## src/rtl/counter.sv

```systemverilog
// Start/stop cycle counter: value runs 0..counter_overflow-1 and overflow pulses for one cycle on wrap.
// One-shot or autoreload; reset pauses and clears the count but leaves the running flag untouched.
module counter #(
   parameter int counter_overflow      = 16,
   parameter int counter_width         = $clog2(counter_overflow),
   parameter bit autostart             = 1'b0,
   parameter bit autoreload            = 1'b0,
   parameter bit start_resets_counting = 1'b0
) (
   input  logic                     clock,
   input  logic                     reset,
   input  logic                     start,
   input  logic                     stop,
   output logic [counter_width-1:0] value,
   output logic                     running,
   output logic                     overflow
);

   localparam logic [counter_width-1:0] last_count = counter_width'(counter_overflow - 1);

   logic                     run_q      = autostart;
   logic [counter_width-1:0] value_q    = '0;
   logic                     overflow_q = 1'b0;

   logic restart;
   logic at_last;
   logic wrap;

   // stop outranks start, so a simultaneous stop suppresses the restart and lets a wrap through
   always_comb begin
      restart = start & start_resets_counting & ~stop;
      at_last = (value_q == last_count);
      wrap    = run_q & at_last & ~restart;
   end

   // The running flag deliberately has no reset: reset only pauses and clears the count.
   always_ff @(posedge clock) begin
      if (stop) begin
         run_q <= 1'b0;
      end else if (start && !run_q) begin
         run_q <= 1'b1;
      end else if (wrap && !autoreload) begin
         run_q <= 1'b0;
      end
   end

   always_ff @(posedge clock or posedge reset) begin
      if (reset) begin
         value_q    <= '0;
         overflow_q <= 1'b0;
      end else begin
         overflow_q <= wrap;
         if (restart) begin
            value_q <= '0;
         end else if (run_q) begin
            value_q <= at_last ? '0 : value_q + counter_width'(1);
         end
      end
   end

   assign value    = value_q;
   assign running  = run_q;
   assign overflow = overflow_q;

endmodule

```

## config.mk

```make
export PLATFORM = ihp-sg13g2
export DESIGN_NAME = counter
export DESIGN_NICKNAME = d
export VERILOG_FILES = /design/src/rtl/counter.sv
export SDC_FILE = /design/constraint.sdc
export NUM_CORES = 1
export LEC_CHECK = 0
export BUFFER_PORTS_ARGS = -buffer_cell sg13g2_buf_2
export CORE_AREA = 17 17 80 83
export DETAILED_ROUTE_END_ITERATION = 8
export DIE_AREA = 0 0 97 100
export PLACE_DENSITY = 0.3
export SLEW_MARGIN = 15
export SYNTH_ARGS = -nofsm -noshare
export SYNTH_HDL_FRONTEND = slang
export SYNTH_SLANG_ARGS = --single-unit
```

## constraint.sdc

```tcl
create_clock -name clock -period 1.45 [get_ports clock]
set_clock_uncertainty 0.2 [all_clocks]
set_input_delay 0.2175 -clock clock [delete_from_list [all_inputs] [get_ports clock]]
set_output_delay 0.2175 -clock clock [all_outputs]
set_load 0.1 [all_outputs]
```

==> qor.yml, run 1 <==
power_and_ir_drop:
  powerDensity_mw_per_mm2: 1300
  leakage_nw: 202
  ir_drop_mv: 4.77
drt:
  drt_iter0_markers: 10
  ant_nets: 0
  first_pass_iters: 2
  viasPerCell: 4.97
  dr_total_vias: 159
  wl_um: 804
  wl_per_cell_um: 25.1
  drc: 0
synthesis:
  synth_largest_area_cell: "dfrbpq_1"
  synthCells: 19
  ys_types: 10
  ys_ff_latch: 6
  syn_nets: 23
  yosysWarnings: 1
  seq_area_frac_synth_pct: 68.4
  syn_area_per_cell_um2: 22.6
  synthTopCellsByArea: "dfrbpq_1 68%, xnor2_1 6.8%, xor2_1 6.8%"
  synth_top_area_share_pct: 68.4
  syn_area_um2: 430
setup_path:
  critPathMaxFanout: 6
  crit_buf_inv: 1
  path_cells: "buf_2"
  critical_path_class: "reg -> out"
  worst_ep_arrival_time_ns: 0.63
  crit_family: "buffers and inverters"
  cp.required_ns: 1.03
  slowest_delay_ns: 0.25
  crit_path_end_kind: "primary output"
  reg2regPathDepth: 2
  cp.depth: 1
  crit_slowest_cell: "buf_2"
  startpoint_type: "register"
timing:
  fanout_violations: 0
  post-route-period-util_pct: 72.5
  finalSetupTns_ns: 0
  rsz0062_at_grt: "false"
  max-slew-margin-rel_pct: 91.3
  drv_slew: 0
  worst_pin_slew_ns: 0.219
  final_hold_viol_count: 0
  setup_violations: 0
  layout_min_cycle_time_ns: 1.05
  timing.fmax_ghz: 0.951
floorplan:
  io-pin-count: 10
  design.die.area_mm2: 0.00970
  num_tap_cells: 0
  rows: 16
  core-area_mm2: 0.00377
  start_util_pct: 11.4
  die_x_um: 97
  fp.dieH_um: 100
clock_tree:
  cts_root_buffer: "buf_2"
  ctsResizeCount: 0
  path_clk_slew_ns: 0.04
  max-clock-path-buffers: 2
  cts_hold_buf: 1
  clkSinkCount: 6
  cts_buffers: 3
  cts_htree_levels: 1
  clk_latency_ns: 0.14
  postCtsSetupRepairBufs: 0
  cts_tree: "done"
cells_and_area:
  seq_area_um2: 294
  layoutNonFillerInstCount: 32
  diodes: 0
  final_nets: 38
  area_growth_pct: 29.1
  multi_input_area_um2: 112
  drive_gt1_share_pct: 37.5
  fill_cells: 285
global_route:
  grt.overflow.total: 0
  antenna_found_initial: 0
  grt_pass1_wl_um: 1250
  first_global_vias: 188
  grt_max_degree: 7
  gr-usage-all-layers_pct: 1.43
placed_design:
  dp.cells: 28
  gp_congestion: 0.533
  port_buffers: 9
run_status:
  status: "finished, final reports clean"
min_path:
  whs_path_depth: 3
  hold_class: "in -> reg"
flow_run:
  max_cap_viol_count: 0
==> metal layers <==
| metal | GRT usage (%) | up-vias | wire length (um) |
|---|---|---|---|
| Metal2 | 2.29 | 69 | 283 |
| Metal3 | 3.23 | 0 | 521 |
| Metal1 | - | 90 | - |
| Metal4 | 0 | 0 | 0 |
| Metal5 | 0 | - | 0 |
==> registers in the layout, summed over array words and instances (netlist names) <==
signal and cells:
overflow 1, running 1, value 4
==> path summary, 6_finish.rpt <==
check,endpoint,from,slack [ns]
worst max-delay path,running,running,0.40
worst min-delay path,running,start,0.06
worst max register to register,value[3],running,0.55
worst min register to register,value[2],value[2],0.09
max in group asynchronous,value[3],reset,0.84
min in group asynchronous,value[0],reset,0.19
==> placed cells by master (no fill, tap or decap) <==
cell type	count
a221oi_1	1
and2_1	1
and4_1	1
buf_2	12
dfrbpq_1	6
dlygate4sd3_1	1
inv_1	3
nand2_1	1
nand3_1	1
tiehi	1
xnor2_1	2
xor2_1	2
==> metrics by stage <==
stage	cell area, um2	worst slack, ns	total power, mW	utilization, %	hold WS [ns]
2_1_floorplan	430	0.257	0.585	-	0.0733
3_3_place_gp	512	0.565	0.648	13.6	0.0890
3_5_place_dp	512	0.547	0.650	13.6	0.0873
6_report	555	0.399	0.720	14.7	0.0565
4_1_cts	555	0.383	0.728	14.7	0.0507
5_1_grt	555	0.345	0.750	14.7	0.0638
==> final cells by class <==
cell class	instances	area share (%)
multi-input cells	9	20.3
tie cells	1	1.31
clock buffers	3	4.90
flip-flops and latches	6	52.9
repair buffers	10	17.6
inverters	3	2.94
==> cells by family after synthesis <==
group	after synthesis	share of synthesized area (%)
DFF	6	68.4
and+or+nand+nor	4	9.28
other	1	1.69
buffers and inverters	3	3.80
AOI/OAI and AO/OA	1	3.38
xor gates and xnor gates	4	13.5
==> cells in the mapped netlist <==
| master | count |
|---|---|
| nand3_1 | 1 |
| tiehi | 1 |
| nand2_1 | 1 |
| a221oi_1 | 1 |
| xnor2_1 | 2 |
| inv_1 | 3 |
| dfrbpq_1 | 6 |
| and4_1 | 1 |
| xor2_1 | 2 |
| and2_1 | 1 |
==> power breakdown <==
part	switching [mW]	internal (mW)	total, mW
Combinational	0.236	0.0619	0.297
Sequential	0.0399	0.308	0.348
Clock	0.0346	0.0405	0.0753
Total	0.310	0.410	0.720
No activity file was read; power rests on OpenSTA's default activity.
==> run 2, diff against run 1 <==
Clock period 1.45 ns to 1 ns, I/O delays scaled along.
==> run 2 against run 1 <==
Compared with the run above: die area is the same; register-to-register slack lost 0.42 ns; routed wire length shrank 0.25%; global-route usage shrank 0.089 points; non-clock buffer count grew 1; sequential power grew 49%; utilization grew 0.96 points; sequential share of layout area shrank 2.0 points; first-iteration DRC count shrank 100%; critical path type unchanged.
==> qor.yml, run 2 (synthesized netlist as in run 1, its figures left out) <==
run_status:
  status: "finished, final reports clean"  # unchanged
cells_and_area:
  final_area_um2: 591  # was 555 um2
  area_growth_pct: 37.6  # was 29.1%
  drive_gt1_share_pct: 47.1  # was 37.5%
  diodes: 0  # unchanged
  final_nets: 39  # was 38
  most-common-layout-cells: "11 x buf_2, 4 x dfrbpq_2, 3 x inv_1"  # was 12 x buf_2, 6 x dfrbpq_1, 3 x inv_1
  largest_reg_flops: 4  # unchanged
  fill_cells: 281  # was 285
  layoutNonFillerInstCount: 34  # was 32
  final_common_cell: "buf_2"  # unchanged
timing:
  finalSetupTns_ns: 0  # unchanged
  timing.fmax_ghz: 1.06
  drv_slew: 0  # unchanged
  final_hold_viol_count: 0  # unchanged
  rsz0062_at_grt: "false"  # unchanged
  max-slew-margin-rel_pct: 91.4  # was 91.3%
  post-route-period-util_pct: 94.5
  fanout_violations: 0  # unchanged
  setup_violations: 0  # unchanged
  worst_pin_slew_ns: 0.215  # was 0.219 ns
  layout_min_cycle_time_ns: 0.945
clock_tree:
  clkSinkCount: 6  # unchanged
  postCtsSetupRepairBufs: 0  # unchanged
  max-clock-path-buffers: 2  # unchanged
  cts_buffers: 3  # unchanged
  cts_htree_levels: 1  # unchanged
  clk_latency_ns: 0.15  # was 0.14 ns
  path_clk_slew_ns: 0.04  # about the same
  cts_root_buffer: "buf_2"  # unchanged
  cts_tree: "done"  # unchanged
power_and_ir_drop:
  power_mw: 1.09  # was 720 uW
  ir_drop_mv: 5.01  # was 4.77 mV
  leakage_nw: 200  # was 202 nW
  powerDensity_mw_per_mm2: 1830  # was 1300 mW/mm2
floorplan:
  num_tap_cells: 0  # unchanged
  die_x_um: 97  # unchanged
  start_util_pct: 11.4  # unchanged
  core-area_mm2: 0.00377  # unchanged
  rows: 16  # unchanged
  design.die.area_mm2: 0.00970  # unchanged
  fp.dieH_um: 100  # unchanged
  io-pin-count: 10  # unchanged
setup_path:
  critical_path_class: "reg -> out"  # unchanged
  crit_slowest_cell: "buf_2"  # unchanged
  worst_ep_arrival_time_ns: 0.59  # was 0.63 ns
  crit_path_end_kind: "primary output"  # unchanged
  startpoint_type: "register"  # unchanged
  cp.required_ns: 0.65  # was 1.03 ns
  crit_family: "buffers and inverters"  # unchanged
  critPathMaxFanout: 6  # unchanged
  crit_buf_inv: 1  # unchanged
  slowest_delay_ns: 0.23  # was 0.25 ns
  path_cells: "buf_2"  # unchanged
drt:
  viasPerCell: 4.38  # was 4.97
  dr_total_vias: 149  # was 159
  wl_per_cell_um: 23.6  # was 25.1 um
  drt_iter0_markers: 0  # was 10
  drc: 0  # unchanged
  ant_nets: 0  # unchanged
  wl_um: 802  # was 804 um
  first_pass_iters: 1  # was 2
placed_design:
  placed_area_um2: 519  # was 512 um2
  dp.cells: 28  # unchanged
  port_buffers: 9  # unchanged
  gp_congestion: 0.436  # was 0.533
global_route:
  grt_max_degree: 7  # unchanged
  grt.overflow.total: 0  # unchanged
  grt_pass1_wl_um: 1140  # was 1250 um
  antenna_found_initial: 0  # unchanged
  first_global_vias: 162  # was 188
  gr-usage-all-layers_pct: 1.34  # was 1.43%
flow_run:
  max_cap_viol_count: 0  # unchanged
min_path:
  hold_class: "reg -> reg"  # was in -> reg
## run 2: worst reg2reg max path: stages, from the launching register on
cell,delay (ns)
dfrbpq_2,0.22
and4_1,0.21
xor2_1,0.12
## run 2: final timing paths
check                          from        to  slack, ns  cells after the start
setup reg to reg            running  value[3]       0.13                      2
max in group asynchronous     reset  value[0]       0.47                      2
hold reg to reg            value[2]  value[2]       0.09                      1
min in group asynchronous     reset  overflow       0.10                      2
hold / removal             value[2]  value[2]       0.09                      1
setup / recovery            running   running       0.06                      1
## run 2: routing by layer
layer,up-vias,routed length (um),track usage [%]
Metal1,93,-,-
Metal2,56,663,5.22
Metal3,0,138,0.836
Metal4,0,0,0
Metal5,-,0,0
## run 2: area by class of cell
cell class | count | area (um2) | share of cell area [%]
timing repair buffer | 11 | 120 | 20.2
clock buffer | 4 | 34.5 | 5.83
sequential | 6 | 301 | 50.9
tie | 1 | 7.26 | 1.23
multi-input combinational | 9 | 112 | 19.0
inverter | 3 | 16.3 | 2.76
## run 2: stage by stage
step           hold WS [ns]  util [%]  setup WS (ns)
2_1_floorplan       0.00573         -       0.000945
3_3_place_gp         0.0686      13.8          0.162
3_5_place_dp         0.0691      13.8          0.149
4_1_cts              0.0843      15.5         0.0310
5_1_grt              0.0952      15.7        0.00973
6_report             0.0860      15.7         0.0550
## run 2: where the power goes
| part | switching (mW) | internal, mW |
|---|---|---|
| Clock | 0.0536 | 0.0700 |
| Sequential | 0.0595 | 0.459 |
| Combinational | 0.341 | 0.101 |
| Total | 0.455 | 0.630 |
## run 2: what timing repair did
item | in CTS | in global routing
endpoints found under the setup margin | 0 | 1
hold buffers | 2 | 0
endpoints found under the hold margin | 1 | 0
gates resized for setup | 0 | 1
==> run 3, diff against run 2 <==
Settings changed: BUFFER_PORTS_ARGS -buffer_cell sg13g2_buf_2 to -buffer_cell sg13g2_buf_1.
==> run 3 against run 2 <==
Compared with the run above: sequential power up 1%; sequential share of layout area down 2.5 points; sequential cell count unchanged; critical path depth up 3; maximum frequency up 3.5%; global-route usage up 0.056 points; clock power about the same; setup slack better by 0.032 ns; power up 3.6%; critical path type is now in -> reg; largest power group unchanged; highest routed layer unchanged.
==> qor.yml, run 3 (synthesized netlist as in run 1, its figures left out) <==
run_status:
  status: "finished, final reports clean"  # unchanged
drt:
  wl_per_cell_um: 22.7  # was 23.6 um
  dr_total_vias: 135  # was 149
  wl_um: 773  # was 802 um
  drc: 0  # unchanged
  ant_nets: 0  # unchanged
  drt_iter0_markers: 15  # was 0
  first_pass_iters: 3  # was 1
  viasPerCell: 3.97  # was 4.38
timing:
  timing.fmax_ghz: 1.10  # was 1.06 GHz
  fanout_violations: 0  # unchanged
  post-route-period-util_pct: 91.3  # was 94.5%
  rsz0062_at_grt: "false"  # unchanged
  finalSetupTns_ns: 0  # unchanged
  holdWs_ns: 0.0957  # was 0.0860 ns
  setup_ws_ns: 0.0870  # was 0.0550 ns
  layout_min_cycle_time_ns: 0.913  # was 0.945 ns
  worst_pin_slew_ns: 0.131  # was 0.215 ns
  setup_violations: 0  # unchanged
  final_hold_viol_count: 0  # unchanged
  drv_slew: 0  # unchanged
  max-slew-margin-rel_pct: 94.8  # was 91.4%
setup_path:
  critical_path_class: "in -> reg"  # was reg -> out
  crit_path_end_kind: "register"  # was primary output
  worst_ep_arrival_time_ns: 0.72  # was 0.59 ns
  cp.required_ns: 0.81  # was 0.65 ns
  critPathMaxFanout: 1  # was 6
  startpoint_type: "primary input"  # was register
floorplan:
  fp.dieH_um: 100  # unchanged
  design.die.area_mm2: 0.00970  # unchanged
  die_x_um: 97  # unchanged
  num_tap_cells: 0  # unchanged
  core-area_mm2: 0.00377  # unchanged
  io-pin-count: 10  # unchanged
  start_util_pct: 11.4  # unchanged
  rows: 16  # unchanged
global_route:
  grt_max_degree: 7  # unchanged
  first_global_vias: 171  # was 162
  grt_pass1_wl_um: 1270  # was 1140 um
  gr-usage-all-layers_pct: 1.39  # was 1.34%
  grt.overflow.total: 0  # unchanged
  antenna_found_initial: 0  # unchanged
cells_and_area:
  most-common-layout-cells: "5 x buf_4, 4 x buf_1, 4 x dfrbpq_2"  # was 11 x buf_2, 4 x dfrbpq_2, 3 x inv_1
  seq_area_um2: 301  # unchanged
  diodes: 0  # unchanged
  fill_cells: 286  # was 281
  area_growth_pct: 44.7  # was 37.6%
  final_nets: 39  # unchanged
  largest_reg_flops: 4  # unchanged
  multi_input_area_um2: 112  # unchanged
  drive_gt1_share_pct: 38.2  # was 47.1%
  final_common_cell: "buf_4"  # was buf_2
power_and_ir_drop:
  powerDensity_mw_per_mm2: 1810  # was 1830 mW/mm2
  ir_drop_mv: 3.37  # was 5.01 mV
  leakage_nw: 198  # was 200 nW
clock_tree:
  max-clock-path-buffers: 2  # unchanged
  cts_tree: "done"  # unchanged
  clk_latency_ns: 0.14  # was 0.15 ns
  postCtsSetupRepairBufs: 0  # unchanged
  cts_htree_levels: 1  # unchanged
  cts_buffers: 3  # unchanged
  cts_root_buffer: "buf_2"  # unchanged
  ctsResizeCount: 0  # unchanged
  path_clk_slew_ns: 0.04  # about the same
  cts_hold_buf: 2  # unchanged
  clkSinkCount: 6  # unchanged
placed_design:
  dp_slack_ns: 0.129  # was 0.149 ns
  gp_congestion: 0.436  # unchanged
  port_buffers: 9  # unchanged
flow_run:
  max_cap_viol_count: 0  # unchanged
min_path:
  hold_class: "in -> async"  # was reg -> reg
-- run 3: stage by stage --
step                power (mW)  cells  util (%)  instance area (um2)
floorplan                0.863     19         -                  437
global placement         0.999     28      14.7                  555
detailed placement        1.01     28      14.7                  555
CTS                       1.14     34      16.5                  622
global route              1.17     34      16.5                  622
finish                    1.12     34      16.5                  622
-- run 3: final timing paths --
check	startpoint	to	slack (ns)	cells after the start
min reg2reg	value[0]	value[0]	0.1	1
min in group clock	value[0]	value[0]	0.10	1
max in group asynchronous	reset	value[1]	0.48	2
max	start	running	0.09	4
min	reset	overflow	0.1	2
max reg2reg	running	value[3]	0.13	2
-- run 3: critical path, stage by stage --
cell and delay (ns):
dlygate4sd3_1 0.34, buf_1 0.07, inv_1 0.03, a221oi_1 0.13
-- run 3: cell type report --
class                      count  area share [%]
sequential                     6            48.4
timing repair buffer          11            24.2
multi-input combinational      9            18.1
clock buffer                   4            5.54
inverter                       3            2.62
tie                            1            1.17
-- run 3: routing by layer --
metal | up-vias | track usage, % | wire (um)
Metal1 | 93 | - | -
Metal4 | 0 | 0 | 0
Metal2 | 42 | 5.65 | 667
Metal3 | 0 | 0.722 | 105
Metal5 | - | 0 | 0
-- run 3: report_power, final --
part	internal [mW]	total [mW]	switching (mW)
logic	0.134	0.478	0.344
clock network	0.0700	0.122	0.0520
registers	0.459	0.524	0.0648
total	0.663	1.12	0.460
